File: src/rtl/slave_sequencer_if.sv
// Handshake bundle between the run controller and the slave sequencer.
// master drives start/abort/enables/done; slave is the sequencer side.
interface slave_sequencer_if #(
  parameter int NUM_SLAVES = 4,
  parameter int IDX_W      = 2,
  parameter int TMO_W      = 8
);
  logic                  start;
  logic                  abort;
  logic [NUM_SLAVES-1:0] slave_en;
  logic [NUM_SLAVES-1:0] done;
  logic [TMO_W-1:0]      timeout_limit;
  logic [NUM_SLAVES-1:0] trigger;
  logic                  busy;
  logic [IDX_W-1:0]      cur_idx;
  logic                  seq_done;
  logic                  err;
  logic [IDX_W-1:0]      err_idx;

  modport master (
    output start, abort, slave_en, done, timeout_limit,
    input  trigger, busy, cur_idx, seq_done, err, err_idx
  );

  modport slave (
    input  start, abort, slave_en, done, timeout_limit,
    output trigger, busy, cur_idx, seq_done, err, err_idx
  );
endinterface

File: src/rtl/slave_sequencer.sv
// Start/done sequencer: triggers enabled slaves one at a time in ascending order.
// Optional per-slave watchdog enabled by defining SLAVE_SEQ_TIMEOUT_EN.
module slave_sequencer #(
  parameter int NUM_SLAVES = 4,
  parameter int IDX_W      = 2,
  parameter int TMO_W      = 8
) (
  input logic              clk,
  input logic              rst,
  slave_sequencer_if.slave bus
);
  typedef enum logic [1:0] {
    IDLE   = 2'd0,
    RUN    = 2'd1,
    FINISH = 2'd2
  } state_e;

  state_e                state_q, state_d;
  logic [NUM_SLAVES-1:0] mask_q, mask_d;
  logic [NUM_SLAVES-1:0] trigger_q, trigger_d;
  logic                  busy_q, busy_d;
  logic                  seq_done_q, seq_done_d;
  logic [IDX_W-1:0]      cur_idx_q, cur_idx_d;
  logic                  first_found, next_found;
  logic [IDX_W-1:0]      first_idx, next_idx;
  logic                  expire;

`ifdef SLAVE_SEQ_TIMEOUT_EN
  logic [TMO_W-1:0] cnt_q, cnt_d, cnt_inc;
  logic             err_q, err_d;
  logic [IDX_W-1:0] err_idx_q, err_idx_d;

  assign cnt_inc = (cnt_q == '1) ? cnt_q : cnt_q + TMO_W'(1);
  assign expire  = (bus.timeout_limit != '0) && (cnt_inc >= bus.timeout_limit);
`else
  logic unused_tmo;
  assign unused_tmo = ^bus.timeout_limit;
  assign expire     = 1'b0;
`endif

  always_comb begin
    first_found = 1'b0;
    first_idx   = '0;
    next_found  = 1'b0;
    next_idx    = '0;
    for (int unsigned i = 0; i < NUM_SLAVES; i++) begin
      if (bus.slave_en[i] && !first_found) begin
        first_found = 1'b1;
        first_idx   = IDX_W'(i);
      end
      if (mask_q[i] && (i > 32'(cur_idx_q)) && !next_found) begin
        next_found = 1'b1;
        next_idx   = IDX_W'(i);
      end
    end
  end

  always_comb begin
    state_d    = state_q;
    mask_d     = mask_q;
    trigger_d  = trigger_q;
    busy_d     = busy_q;
    cur_idx_d  = cur_idx_q;
    seq_done_d = 1'b0;
`ifdef SLAVE_SEQ_TIMEOUT_EN
    err_d      = 1'b0;
    err_idx_d  = err_idx_q;
`endif
    case (state_q)
      IDLE: begin
        busy_d    = 1'b0;
        trigger_d = '0;
        if (bus.start) begin
          mask_d = bus.slave_en;
          busy_d = 1'b1;
          if (!first_found) begin
            state_d = FINISH;
          end else begin
            state_d              = RUN;
            cur_idx_d            = first_idx;
            trigger_d[first_idx] = 1'b1;
          end
        end
      end
      RUN: begin
        if (bus.abort) begin
          state_d   = IDLE;
          trigger_d = '0;
          busy_d    = 1'b0;
        end else if (bus.done[cur_idx_q]) begin
          trigger_d = '0;
          if (next_found) begin
            cur_idx_d           = next_idx;
            trigger_d[next_idx] = 1'b1;
          end else begin
            state_d = FINISH;
          end
        end else if (expire) begin
          state_d   = IDLE;
          trigger_d = '0;
          busy_d    = 1'b0;
`ifdef SLAVE_SEQ_TIMEOUT_EN
          err_d     = 1'b1;
          err_idx_d = cur_idx_q;
`endif
        end
      end
      FINISH: begin
        state_d = IDLE;
        // busy stays up through the seq_done cycle and drops one cycle later
        if (bus.abort) begin
          busy_d = 1'b0;
        end else begin
          seq_done_d = 1'b1;
          busy_d     = 1'b1;
        end
      end
      default: begin
        state_d   = IDLE;
        trigger_d = '0;
        busy_d    = 1'b0;
      end
    endcase
`ifdef SLAVE_SEQ_TIMEOUT_EN
    cnt_d = (state_q == RUN && state_d == RUN && trigger_d == trigger_q) ? cnt_inc : '0;
`endif
  end

  always_ff @(posedge clk or posedge rst) begin
    if (rst) begin
      state_q    <= IDLE;
      mask_q     <= '0;
      trigger_q  <= '0;
      busy_q     <= 1'b0;
      cur_idx_q  <= '0;
      seq_done_q <= 1'b0;
`ifdef SLAVE_SEQ_TIMEOUT_EN
      cnt_q      <= '0;
      err_q      <= 1'b0;
      err_idx_q  <= '0;
`endif
    end else begin
      state_q    <= state_d;
      mask_q     <= mask_d;
      trigger_q  <= trigger_d;
      busy_q     <= busy_d;
      cur_idx_q  <= cur_idx_d;
      seq_done_q <= seq_done_d;
`ifdef SLAVE_SEQ_TIMEOUT_EN
      cnt_q      <= cnt_d;
      err_q      <= err_d;
      err_idx_q  <= err_idx_d;
`endif
    end
  end

  assign bus.trigger  = trigger_q;
  assign bus.busy     = busy_q;
  assign bus.cur_idx  = cur_idx_q;
  assign bus.seq_done = seq_done_q;
`ifdef SLAVE_SEQ_TIMEOUT_EN
  assign bus.err      = err_q;
  assign bus.err_idx  = err_idx_q;
`else
  assign bus.err      = 1'b0;
  assign bus.err_idx  = '0;
`endif
endmodule

File: src/flat_wrapper.sv
// flat-port wrapper written by rule: the top's interface ports become plain ports
module slave_sequencer_flat 
#(
  parameter int NUM_SLAVES = 4,
  parameter int IDX_W      = 2,
  parameter int TMO_W      = 8
)
  (clk, rst, bus_start, bus_abort, bus_slave_en, bus_done, bus_timeout_limit, bus_trigger, bus_busy, bus_cur_idx, bus_seq_done, bus_err, bus_err_idx);
  slave_sequencer_if #(.NUM_SLAVES(NUM_SLAVES), .IDX_W(IDX_W), .TMO_W(TMO_W)) bus_i ();
  input logic clk;
  input logic rst;
  input wire logic [$bits(bus_i.start)-1:0] bus_start;
  input wire logic [$bits(bus_i.abort)-1:0] bus_abort;
  input wire logic [$bits(bus_i.slave_en)-1:0] bus_slave_en;
  input wire logic [$bits(bus_i.done)-1:0] bus_done;
  input wire logic [$bits(bus_i.timeout_limit)-1:0] bus_timeout_limit;
  output wire logic [$bits(bus_i.trigger)-1:0] bus_trigger;
  output wire logic [$bits(bus_i.busy)-1:0] bus_busy;
  output wire logic [$bits(bus_i.cur_idx)-1:0] bus_cur_idx;
  output wire logic [$bits(bus_i.seq_done)-1:0] bus_seq_done;
  output wire logic [$bits(bus_i.err)-1:0] bus_err;
  output wire logic [$bits(bus_i.err_idx)-1:0] bus_err_idx;
  assign bus_i.start = bus_start;
  assign bus_i.abort = bus_abort;
  assign bus_i.slave_en = bus_slave_en;
  assign bus_i.done = bus_done;
  assign bus_i.timeout_limit = bus_timeout_limit;
  assign bus_trigger = bus_i.trigger;
  assign bus_busy = bus_i.busy;
  assign bus_cur_idx = bus_i.cur_idx;
  assign bus_seq_done = bus_i.seq_done;
  assign bus_err = bus_i.err;
  assign bus_err_idx = bus_i.err_idx;
  slave_sequencer #(.NUM_SLAVES(NUM_SLAVES), .IDX_W(IDX_W), .TMO_W(TMO_W)) u_core (.clk(clk), .rst(rst), .bus(bus_i));
endmodule
File: config.mk
export PLATFORM = asap7
export DESIGN_NAME = slave_sequencer_flat
export DESIGN_NICKNAME = d
export VERILOG_FILES = /design/src/rtl/slave_sequencer_if.sv /design/src/rtl/slave_sequencer.sv /design/src/flat_wrapper.sv
export SDC_FILE = /design/constraint.sdc
export NUM_CORES = 1
export LEC_CHECK = 0
export BUFFER_PORTS_ARGS = -buffer_cell BUFx3_ASAP7_75t_R
export CAP_MARGIN = 10
export CORE_MARGIN = 0.75
export CORE_UTILIZATION = 45
export CORNER = TC
export DETAILED_ROUTE_END_ITERATION = 8
export PLACE_DENSITY = 0.71
export SYNTH_ARGS = -nofsm -noshare
export SYNTH_HDL_FRONTEND = slang
export SYNTH_SLANG_ARGS = --single-unit
File: constraint.sdc
# times in ps, capacitances in fF
create_clock -name clk -period 270 [get_ports clk]
set_input_delay 13.5 -clock clk [delete_from_list [all_inputs] [get_ports clk]]
set_output_delay 13.5 -clock clk [all_outputs]
set_load 2 [all_outputs]
After elaboration in Yosys (flattened, before gate mapping)
Index checks and enable logic that the tools add are counted.
{"block": "classes", "order_cmp": 8, "n_eq_ne": 10, "n_mux": 42, "n_bitwise": 1, "reduce_logical": 21}
{"cell": "$mux W2", "n": 14}
{"cell": "$mux W4", "n": 5}
{"cell": "$mux W1", "n": 16}
{"cell": "$pmux W4 S3", "n": 1}
{"cell": "$logic_and A1 B1 Y1", "n": 10}
{"cell": "$lt A2 B3 Y1 const B", "n": 3}
{"cell": "$pmux W2 S2", "n": 2}
{"cell": "$ne A2 B1 Y1 const B", "n": 3}
{"cell": "$ne A2 B2 Y1 const B", "n": 3}
{"cell": "$reduce_and A6 Y1", "n": 1}
{"cell": "$logic_not A1 Y1", "n": 5}
{"cell": "$demux W1 S2", "n": 2}
{"cell": "$ge A2 B1 Y1 const B", "n": 2}
{"cell": "$gt A2 B2 Y1 const A", "n": 2}
{"cell": "$reduce_and A2 Y1", "n": 2}
{"cell": "$ne A3 B2 Y1 const B", "n": 1}
{"cell": "$ne A3 B3 Y1 const B", "n": 1}
{"cell": "$pmux W1 S3", "n": 1}
{"cell": "$reduce_and A3 Y1", "n": 1}
{"cell": "$bmux W1 S2", "n": 1}
{"cell": "$eq A2 B1 Y1 const B", "n": 1}
{"cell": "$eq A2 B2 Y1 const B", "n": 1}
{"cell": "$gt A1 B2 Y1 const A", "n": 1}
{"cell": "$logic_not A2 Y1", "n": 1}
{"cell": "2 further kinds", "n": 2}
{"block": "word_totals", "reg_bits": 14, "input_bits": 20, "output_inout_bits": 11, "wordCells": 88}

Depth between registers and ports, before layout
Gate-level depths: netlist of the first run.
{"block": "depth", "word_depth": 17, "ltp_mapped": 6, "depth_no_buf": 5}

Worst setup path after synthesis of the first run
No wires, ideal clock.
{"block": "synth_timing", "kind": "register to register", "from": "register u_core.state_q[1]", "to": "register u_core.trigger_q[2], in the netlist u_core.bus.trigger[2]", "setup_ps": 18.8, "arrival_ps": 214.2, "t_required_ps": 251.2, "path_slack_ps": 36.9, "path_stages_with_launch": 7, "n_path_buf": 1, "synth_period_minus_slack_ps": 233.1, "path_cell_list": "DFFASRHQNx1 > AND3x1 > BUFx3 > AND4x1 > AO21x1 > OR3x1 > OA21x2"}
{"block": "synth_via", "elab_chain_cells": 3, "word_cells_on_any_way": 7, "cone_classes": "3 x eq/ne; 1 x mux; 1 x bitwise; 2 x reduce/logical"}
{"element": "start: declaration", "line": "slave_sequencer.sv:18", "rtl": "state_e state_q, state_d;"}
{"element": "start signal: assignment", "line": "slave_sequencer.sv:143", "rtl": "state_q <= state_d;"}
{"element": "$eq A2 B1 Y1 / $eq A2 B2 Y1 (equally long branches)", "line": "slave_sequencer.sv:69", "rtl": "case (state_q)"}
{"element": "$ne A3 B2 Y1 (no line) / $not A1 Y1 (equally long branches)"}
{"element": "$reduce_and A2 Y1 (no line)"}
{"element": "end signal: assignment", "line": "slave_sequencer.sv:145", "rtl": "trigger_q <= trigger_d;"}
{"element": "end: declaration", "line": "slave_sequencer.sv:20", "rtl": "logic [NUM_SLAVES-1:0] trigger_q, trigger_d;"}
Parallel ways exist; a longest one is shown, timed or not.
A chain may end at the register's enable or synchronous reset.

Worst setup path in the final report of the first run
{"block": "layout_timing", "from": "register u_core.state_q[0]", "to": "register u_core.cur_idx_q[1], in the netlist u_core.bus.cur_idx[1]"}
{"block": "layout_via", "elab_chain_cells": 3, "word_cells_on_any_way": 10, "cone_classes": "6 x eq/ne; 1 x mux; 3 x reduce/logical"}
{"element": "$eq A2 B1 Y1 / $logic_not A2 Y1 (equally long branches)", "line": "slave_sequencer.sv:69"}
{"element": "$ne A2 B1 Y1 (no line), or another cell as far along"}
{"element": "$reduce_and A6 Y1 (no line)"}
{"element": "end signal: assignment", "line": "slave_sequencer.sv:147", "rtl": "cur_idx_q <= cur_idx_d;"}
{"element": "end: declaration", "line": "slave_sequencer.sv:23", "rtl": "logic [IDX_W-1:0] cur_idx_q, cur_idx_d;"}
Parallel ways exist; a longest one is shown, timed or not.

==> key figures, run 1 <==
CTS
  • Root buf cell: BUFx2
  • CTS tree: built
  • Clk buf depth: 2
  • Post-cts resize count: 0
  • H-tree Lvls: 1
  • Clock Latency Late Sink: 42 ps
  • CTS buffer count: 3
  • Postcts setup bufs: 0
  • Cts-stage hold buffer count: 2
  • Clock slew at the register clock pins of the worst setup and hold paths: 24 ps
  • Clock Sinks: 13

STA
  • Slew margin rel.: 0.6574
  • Setup_tns: 0 ps
  • Setup-failing EPs final: 0
  • RSZ-0062 raised after global routing: false
  • Final Hold Fails: 0
  • Worst slew pin tran: 109.6 ps
  • FMAX: 4.027 GHz
  • Period utilization: 0.9197
  • Final max-slew violation count: 0
  • Clk_skew: 2.542 ps
  • Min Clock Period, post-route: 248.3 ps

Setup path
  • Maximum fanout along the worst path: 7
  • Worst EP required: 295 ps
  • Crit. End Element: flop
  • Critical Path Source Type: flop
  • Critical R2R Capture: u_core.bus.cur_idx[1]
  • FF-to-FF setup slack: 22 ps
  • RR Startpoint: u_core.state_q[0]
  • WP data arrival: 273 ps
  • Cells on worst reg2reg path: 5
  • Kind of critical path: reg2reg

Yosys
  • Syn Inst Count: 107
  • Syn Std Cell Area: 13.92 um^2
  • Register area share after synthesis: 0.3539
  • Main area contributors after synthesis: DFFASRHQNx1, OA21x2, AO21x1
  • Post-synthesis adder-cell area fraction: 0
  • Area leader, netlist: DFFASRHQNx1
  • Compound-Gate Fraction of Synth Area: 0.3267
  • Synth cell types: 31
  • Simple-gate share of the synthesized area: 0.1979
  • Synth top area share: 0.3539
  • Post-synthesis xor/xnor area fraction: 0
  • Syn. warnings: 1
  • Yosys reg bits: 13
  • Main combinational cell family by area after synthesis: compound AO/OA/AOI/OAI gates
  • Mean Syn Cell Area: 0.1301 um^2

Routing
  • DRT iter0 DRCs: 39
  • DRC viols: 0
  • DR vias/cell: 5.995
  • DR vias: 1,097
  • Detailed-route wire length per cell: 1.372 um
  • Routed WL: 251 um
  • DRT Pass-1 Iters: 2
  • Post-route ant nets: 0

Power
  • Leakage: 0.01188 uW
  • Pwr Total: 369.8 uW
  • Power density over the cells: 21,170 nW/um^2
  • VDD IR max: 10.91 mV

Hold path
  • Hold endpoint: u_core.bus.seq_done
  • Worst Hold Depth: 3
  • Hold WC Path Type: in2reg
  • Source of the worst hold timing path: bus_abort

Cells and area
  • N_diodes: 0
  • Final nets: 164
  • Multi-input logic area: 7.305 um^2
  • Share of cells above drive strength 1: 0.3846
  • Commonest non-fill, non-tap cell in the layout: BUFx3
  • Most frequent cells in the layout: BUFx3, INVx1, DFFASRHQNx1, TIEHIx1, AO21x1
  • Area grow syn2layout: 25.44%
  • Register Area: 4.928 um^2
  • Post-layout util: 0.5873
  • Filler Cell Count: 171

Floorplan
  • Starting Density: 0.4681
  • Die ar.: 49.87 um^2
  • Chip height: 7.062 um
  • Core area: 29.74 um^2
  • I/O pin total: 31
  • Num rows: 20
  • Die W: 7.062 um

Global routing
  • Global Route Usage Sum: 0.06758
  • Remaining global-route overflow: 0
  • Vias in the first global route: 1,052
  • Largest net degree at the start of global routing: 14
  • First-pass GRT wire length: 437 um

Placed design
  • Port bufs: 19
  • Gp weighted congestion: 0.5001
  • Placed wire-length estimate: 207.5 um

Run status
  • Outcome: finished clean

Job
  • Max_cap viols: 0
state kept, by name, indices dropped and copies added, names as in the netlist:
signal / cells
u_core.bus.trigger: 4
u_core.mask_q: 3
u_core.bus.cur_idx: 2
u_core.state_q: 2
u_core.bus.busy: 1
u_core.bus.seq_done: 1
worst max-delay path, stage by stage, from the launching register on:
cell,delay (ps)
DFFASRHQNx1,85
INVx2,30
NAND2x1,29
AO221x2,54
AO31x2,24
OAI21x1,8
per-layer routing:
| layer | up-vias | wire length [um] | part of all wire | global-route usage |
|---|---|---|---|---|
| M7 | - | 0 | 0 | 0 |
| M6 | 0 | 0 | 0 | 0 |
| M5 | 0 | 12 | 0.048 | 0.02870 |
| M4 | 17 | 19 | 0.076 | 0.01849 |
| M3 | 60 | 126 | 0.50 | 0.1365 |
| M2 | 600 | 93 | 0.37 | 0.1472 |
| M1 | 420 | - | - | - |
per-stage QoR:
stage | hold slack [ps] | area [um^2] | std cells | setup WS, ps
2_1_floorplan | 19.11 | 14.54 | 121 | 36.94
3_3_place_gp | 41.56 | 17.03 | 177 | 25.11
3_5_place_dp | 41.60 | 17.03 | 177 | 21.93
4_1_cts | 0.5292 | 17.47 | 183 | 21.96
5_1_grt | 1.963 | 17.47 | 183 | 13.80
6_report | 1.739 | 17.47 | 183 | 21.67
synth_stat cells:
master	count
NOR2x2	1
OA31x2	1
TIELOx1	1
INVx1	17
OA211x2	4
AND3x1	4
BUFx2	3
INVx2	3
AO221x2	1
AND4x1	1
BUFx3	1
AND2x2	3
OA21x2	8
NAND3x2	1
BUFx6f	2
AO32x1	3
AO31x2	2
AOI211x1	1
AO21x1	9
AO211x2	1
OA22x2	1
NAND2x1	5
DFFASRHQNx1	13
OAI22x1	1
OR4x1	2
OR3x1	7
TIEHIx1	1
AOI21x1	1
OAI21x1	4
NOR2x1	4
INVx4	1
worst max path at each step:
stage / slack [ps] / cells after the start / endpoint / from
after global placement: 25 / 5 / u_core.bus.cur_idx[0] / u_core.bus.cur_idx[0]
after global routing: 14 / 5 / u_core.bus.trigger[1] / u_core.bus.cur_idx[0]
after CTS: 22 / 5 / u_core.bus.trigger[1] / u_core.bus.cur_idx[1]
final: 22 / 5 / u_core.bus.cur_idx[1] / u_core.state_q[0]
after detailed placement: 22 / 5 / u_core.bus.cur_idx[1] / u_core.bus.cur_idx[0]
after floorplan: 37 / 6 / u_core.bus.trigger[2] / u_core.state_q[1]
where the power goes:
group          switching (uW)  leakage (uW)  internal, uW
Sequential               25.9       0.00216          84.5
Combinational             114       0.00944           111
Clock                    18.7      0.000273          15.0
Total                     159        0.0119           211
cell type report:
type	count	area share
Tie cell	16	0.04007
Multi-Input combinational cell	65	0.4182
Sequential cell	13	0.2821
Inverter	21	0.05760
Timing Repair Buffer	24	0.1185
Tap cell	40	0.06678
Clock buffer	4	0.01669
logic make-up (layout without fill, tap and decap cells):
| logic type | after synthesis | after routing |
|---|---|---|
| AO/OA/AOI/OAI | 37 | 37 |
| AND/OR/NAND/NOR | 28 | 28 |
| buffers and inverters | 27 | 49 |
| flip-flops | 13 | 13 |
| other | 2 | 16 |
Power figures use the tool's default switching activity.
==> run 2, diff against run 1 <==
- CORE_UTILIZATION: 45 -> 52
- PLACE_DENSITY: 0.71 -> 0.8
==> key figures, run 2 (synthesized netlist as in run 1, its figures left out) <==
CTS
  • CTS tree: built
  • Root buf cell: BUFx2
  • Post-cts resize count: 0 (unchanged)
  • Clock Sinks: 13 (unchanged)
  • Clock slew at the register clock pins of the worst setup and hold paths: 25 ps (about the same)
  • Clk buf depth: 2 (unchanged)
  • Clock Latency Late Sink: 42 ps (about the same)
  • H-tree Lvls: 1 (unchanged)
  • CTS buffer count: 3 (unchanged)

Power
  • Leakage: 0.01188 uW (unchanged)
  • VDD IR max: 9.629 mV (-12%)
  • Pwr Total: 368.8 uW (-0.28%)
  • Power density over the cells: 21,250 nW/um^2 (+0.39%)

Setup path
  • FF-to-FF setup slack: 19 ps (-3 ps)
  • Maximum fanout along the worst path: 9 (+2)
  • Cells on worst reg2reg path: 5 (unchanged)
  • Critical R2R Capture: u_core.bus.trigger[1]
  • CP Capture Point: u_core.bus.trigger[1]
  • Critical Path Source Type: flop
  • Critical path origin: u_core.bus.cur_idx[1]
  • Worst EP required: 295 ps (about the same)
  • Crit. End Element: flop
  • Kind of critical path: reg2reg
  • RR Startpoint: u_core.bus.cur_idx[1]
  • WP data arrival: 276 ps (+4 ps)

Cells and area
  • Most frequent cells in the layout: BUFx3, INVx1, DFFASRHQNx1, TIEHIx1, AO21x1
  • Share of cells above drive strength 1: 0.3846 (unchanged)
  • Filler Cell Count: 137 (-20%)
  • Register Area: 4.928 um^2 (unchanged)
  • Final nets: 164 (unchanged)
  • Multi-input logic area: 7.305 um^2 (unchanged)
  • Area grow syn2layout: 24.61%
  • Max reg flops: 4 (unchanged)
  • N_diodes: 0 (unchanged)
  • Fin cells: 179 (-2.2%)
  • Commonest non-fill, non-tap cell in the layout: BUFx3

Floorplan
  • Chip height: 6.674 um (-5.5%)
  • Die ar.: 44.54 um^2 (-11%)
  • Num rows: 18 (-10%)
  • Starting Density: 0.5585 (+0.09034)
  • Die W: 6.674 um (-5.5%)
  • I/O pin total: 31 (unchanged)
  • Core area: 24.93 um^2 (-16%)

Global routing
  • M3 global-route usage: 0.1433 (+0.006807)
  • GR Util M4: 0.02153 (+0.003039)
  • M2 Use GR: 0.1712 (+0.02396)
  • Largest net degree at the start of global routing: 14 (unchanged)
  • Busiest layer in global routing: M2
  • First-pass GRT wire length: 409 um (-6.4%)
  • Remaining global-route overflow: 0 (unchanged)
  • Global Route Usage Sum: 0.07455 (+0.006965)
  • Vias in the first global route: 1,003 (-4.7%)

STA
  • Final Hold Fails: 0 (unchanged)
  • Slew margin rel.: 0.6608 (+0.003404)
  • FMAX: 3.980 GHz (-1.2%)
  • Setup WS post-layout: 18.72 ps (-2.957 ps)
  • Setup_tns: 0 ps (unchanged)
  • Fin Hold WS: 3.580 ps (+1.841 ps)
  • Clk_skew: 3.242 ps (+0.6991 ps)
  • Min Clock Period, post-route: 251.3 ps (+2.957 ps)
  • Final max-slew violation count: 0 (unchanged)
  • RSZ-0062 raised after global routing: false
  • Period utilization: 0.9307 (+0.01095)
  • Worst slew pin tran: 108.5 ps (-1.089 ps)
  • Setup-failing EPs final: 0 (unchanged)

Hold path
  • Hold WC Path Type: in2reg

Routing
  • DRT iter0 DRCs: 20 (-49%)
  • DR vias/cell: 5.883 (-1.9%)
  • DRT Pass-1 Iters: 3 (+1)
  • DR vias: 1,053 (-4.0%)
  • Post-route ant nets: 0 (unchanged)
  • DRC viols: 0 (unchanged)
  • Detailed-route wire length per cell: 1.352 um (-1.4%)
  • Routed WL: 242 um (-3.6%)

Placed design
  • Pre-CTS WS: 25.82 ps (+3.887 ps)
  • Gp weighted congestion: 0.4859 (-2.8%)
  • Placed wire-length estimate: 198.8 um (-4.2%)
  • Port bufs: 19 (unchanged)
  • Placed Cells: 173 (-2.3%)

Run status
  • Outcome: finished clean

Job
  • Max_cap viols: 0 (unchanged)
-- run 2: critical path, stage by stage, from the launching register on --
cell	delay, ps
DFFASRHQNx1	94
INVx4	18
OA211x2	44
OA21x2	33
NOR2x2	19
OA21x2	25
-- run 2: what timing repair did --
action,CTS,global route
setup buffers,0,0
hold endpoints to repair,14,0
hold buffers,2,0
-- run 2: final cells by class --
type,instances,area share
Multi-Input combinational cell,65,0.4210
Inverter,21,0.05798
Clock buffer,4,0.01681
Tap cell,36,0.06050
Sequential cell,13,0.2840
Tie cell,16,0.04034
Timing Repair Buffer,24,0.1193
-- run 2: report_power, final --
group | switching, uW | leakage, uW | total, uW | internal [uW]
Clock | 18.6 | 0.000273 | 33.6 | 15.0
Sequential | 23.9 | 0.00216 | 108 | 84.5
Combinational | 115 | 0.00944 | 227 | 111
Total | 158 | 0.0119 | 369 | 211
-- run 2: worst min-delay path by stage --
stage / start / slack, ps / to / depth (start not counted)
2_1_floorplan: rst / 19 / u_core.bus.busy / 1
3_3_place_gp: rst / 40 / u_core.bus.seq_done / 2
3_5_place_dp: rst / 41 / u_core.bus.busy / 2
4_1_cts: bus_abort / 3 / u_core.bus.seq_done / 3
5_1_grt: bus_abort / 2 / u_core.bus.seq_done / 3
6_report: bus_abort / 4 / u_core.bus.seq_done / 3
-- run 2: metal layers --
metal	vias to the layer above	wire length (um)
M2	574	94
M7	-	0
M3	41	123
M1	420	-
M6	0	0
M5	0	9
M4	18	14
-- run 2: stage by stage --
stage               area, um^2  utilization
floorplan                14.54            -
global placement         16.91       0.6784
detailed placement       16.91       0.6784
CTS                      17.35       0.6959
global route             17.35       0.6959
finish                   17.35       0.6959
==> run 3, diff against run 2 <==
- RECOVER_POWER: not set -> 50
==> key figures, run 3 (synthesized netlist as in run 1, its figures left out) <==
Run status
  • Outcome: finished clean

Placed design
  • Pre-CTS WS: 25.82 ps (unchanged)
  • Gp weighted congestion: 0.4859 (unchanged)
  • Port bufs: 19 (unchanged)
  • Placed wire-length estimate: 198.8 um (unchanged)

Routing
  • DR vias: 1,053 (unchanged)
  • DR vias/cell: 5.883 (unchanged)
  • M2 wire length: 95 um (+1.1%)
  • Detailed-route wire length per cell: 1.352 um (unchanged)
  • DRC viols: 0 (unchanged)
  • Post-route ant nets: 0 (unchanged)
  • DR WL M3: 123 um (unchanged)
  • DRT Pass-1 Iters: 3 (unchanged)
  • DRT iter0 DRCs: 20 (unchanged)
  • Routed WL: 242 um (unchanged)
  • Routed wl M4: 14 um (unchanged)

Power
  • Clock power share: 0.092 (about the same)
  • Psw: 157.6 uW (-0.11%)
  • Combinational Power Share: 0.613 (-0.002)
  • VDD IR max: 9.627 mV (about the same)
  • Int Pwr: 209.1 uW (-0.88%)
  • Leakage: 0.01164 uW (-2.0%)
  • Sequential share of power: 0.296 (+0.002)
  • Net Sw Frac: 0.4298 (+0.001896)
  • Power density over the cells: 21,220 nW/um^2 (-0.13%)

Setup path
  • Maximum fanout along the worst path: 9 (unchanged)
  • WP data arrival: 276 ps (about the same)
  • Kind of critical path: reg2reg
  • Critical Path Source Type: flop
  • Worst EP required: 295 ps (about the same)
  • Crit. End Element: flop
  • Top Family by Delay on Critical Path: compound AO/OA/AOI/OAI gates
  • Most common cell on crit path: OA21x2
  • Highest cell delay on the worst timing path: 94 ps (about the same)
  • Worst path buffer plus inverter count: 1 (unchanged)
  • Worst path cell trace: INVx4, OA211x2, OA21x2, NOR2x2, OA21x2
  • Slowest cell on crit path: DFFASRHQNx1

Global routing
  • Vias in the first global route: 1,003 (unchanged)
  • First-pass GRT wire length: 409 um (unchanged)
  • Largest net degree at the start of global routing: 14 (unchanged)
  • Remaining global-route overflow: 0 (unchanged)
  • Global Route Usage Sum: 0.07455 (unchanged)

STA
  • Period utilization: 0.9307 (about the same)
  • Slew margin rel.: 0.6608 (about the same)
  • Min Clock Period, post-route: 251.3 ps (-0.001100 ps)
  • Setup WS post-layout: 18.72 ps (+0.001100 ps)
  • RSZ-0062 raised after global routing: false
  • Setup-failing EPs final: 0 (unchanged)
  • Final max-slew violation count: 0 (unchanged)
  • Fin Hold WS: 3.578 ps (-0.001280 ps)
  • Worst slew pin tran: 108.5 ps (-0.005554 ps)
  • Clk_skew: 3.241 ps (-0.0008000 ps)
  • FMAX: 3.980 GHz (about the same)
  • Final Hold Fails: 0 (unchanged)
  • Setup_tns: 0 ps (unchanged)

CTS
  • CTS tree: built
  • Clk buf depth: 2 (unchanged)
  • Root buf cell: BUFx2
  • Clock slew at the register clock pins of the worst setup and hold paths: 25 ps (about the same)
  • Clock Sinks: 13 (unchanged)
  • Clock Latency Late Sink: 42 ps (about the same)
  • CTS buffer count: 3 (unchanged)
  • H-tree Lvls: 1 (unchanged)

Job
  • Max_cap viols: 0 (unchanged)

Cells and area
  • Area grow syn2layout: 24.08%
  • Most frequent cells in the layout: INVx1, BUFx3, DFFASRHQNx1, TIEHIx1, BUFx2
  • Max reg flops: 4 (unchanged)
  • N_diodes: 0 (unchanged)
  • Share of cells above drive strength 1: 0.3846 (unchanged)
  • Final nets: 164 (unchanged)

Floorplan
  • Core area: 24.93 um^2 (unchanged)
  • Starting Density: 0.5585 (unchanged)
  • Chip height: 6.674 um (unchanged)
  • Die W: 6.674 um (unchanged)
  • Num rows: 18 (unchanged)
  • I/O pin total: 31 (unchanged)
  • Die ar.: 44.54 um^2 (unchanged)

Hold path
  • Hold WC Path Type: in2reg
==> run 3: cell count changes in the layout (fill, tap and decap cells not counted) <==
cell	before	now
BUFx3	22	17
BUFx2	6	11
==> run 3: timing repair <==
item,4_1_cts,5_1_grt
hold buffers,2,0
setup buffers,0,0
endpoints found under the hold margin,14,0
gates resized for setup,0,0
==> run 3: cell type report <==
cell class | count | area (um^2)
multi-input combinational | 65 | 7.305
inverter | 21 | 1.006
tap | 36 | 1.050
sequential | 13 | 4.928
fill | 139 | 7.655
clock buffer | 4 | 0.2916
timing repair buffer | 24 | 1.997
tie | 16 | 0.6998
==> run 3: worst reg2reg max path, delay by kind of cell, from the launching register on <==
| kind | cells | stage delay (ps) |
|---|---|---|
| flip-flops | 1 | 94 |
| AO/OA/AOI/OAI | 3 | 102 |
| buffers and inverters | 1 | 20 |
| AND/OR/NAND/NOR | 1 | 19 |
==> run 3: power by group through the flow <==
stage / Combinational (uW) / Sequential (uW) / Clock, uW
floorplan: 201 / 100 / 0
global placement: 224 / 109 / 0
detailed placement: 226 / 110 / 0
CTS: 227 / 109 / 33.9
global route: 237 / 110 / 36.2
finish: 225 / 108 / 33.6
==> run 3: through the flow <==
stage,cells,total power (uW),instance area (um^2),util
2_1_floorplan,121,300.9,14.54,-
3_3_place_gp,173,333.2,16.91,0.6784
3_5_place_dp,173,335.9,16.91,0.6784
4_1_cts,179,369.7,17.35,0.6959
5_1_grt,179,383.8,17.28,0.6930
6_report,179,366.7,17.28,0.6930
==> run 3: final timing paths <==
kind                                        from                     to  slack [ps]  cells past startpoint
max                        u_core.bus.cur_idx[1]  u_core.bus.trigger[1]          19                      5
min reg2reg                u_core.bus.trigger[0]  u_core.bus.trigger[0]          58                      1
max in group asynchronous                    rst  u_core.bus.trigger[1]         236                      3
min in group asynchronous                    rst      u_core.state_q[1]           9                      3
min                                    bus_abort    u_core.bus.seq_done           4                      3
max reg2reg                u_core.bus.cur_idx[1]  u_core.bus.trigger[1]          19                      5
==> run 3: per-layer routing <==
layer  global-route usage  vias up  share of wire
M2                 0.1712      574           0.39
M3                 0.1433       41           0.51
M7                      0        -              0
M4                0.02153       18          0.058
M1                      -      420              -
M5                0.03144        0          0.037
M6                      0        0              0
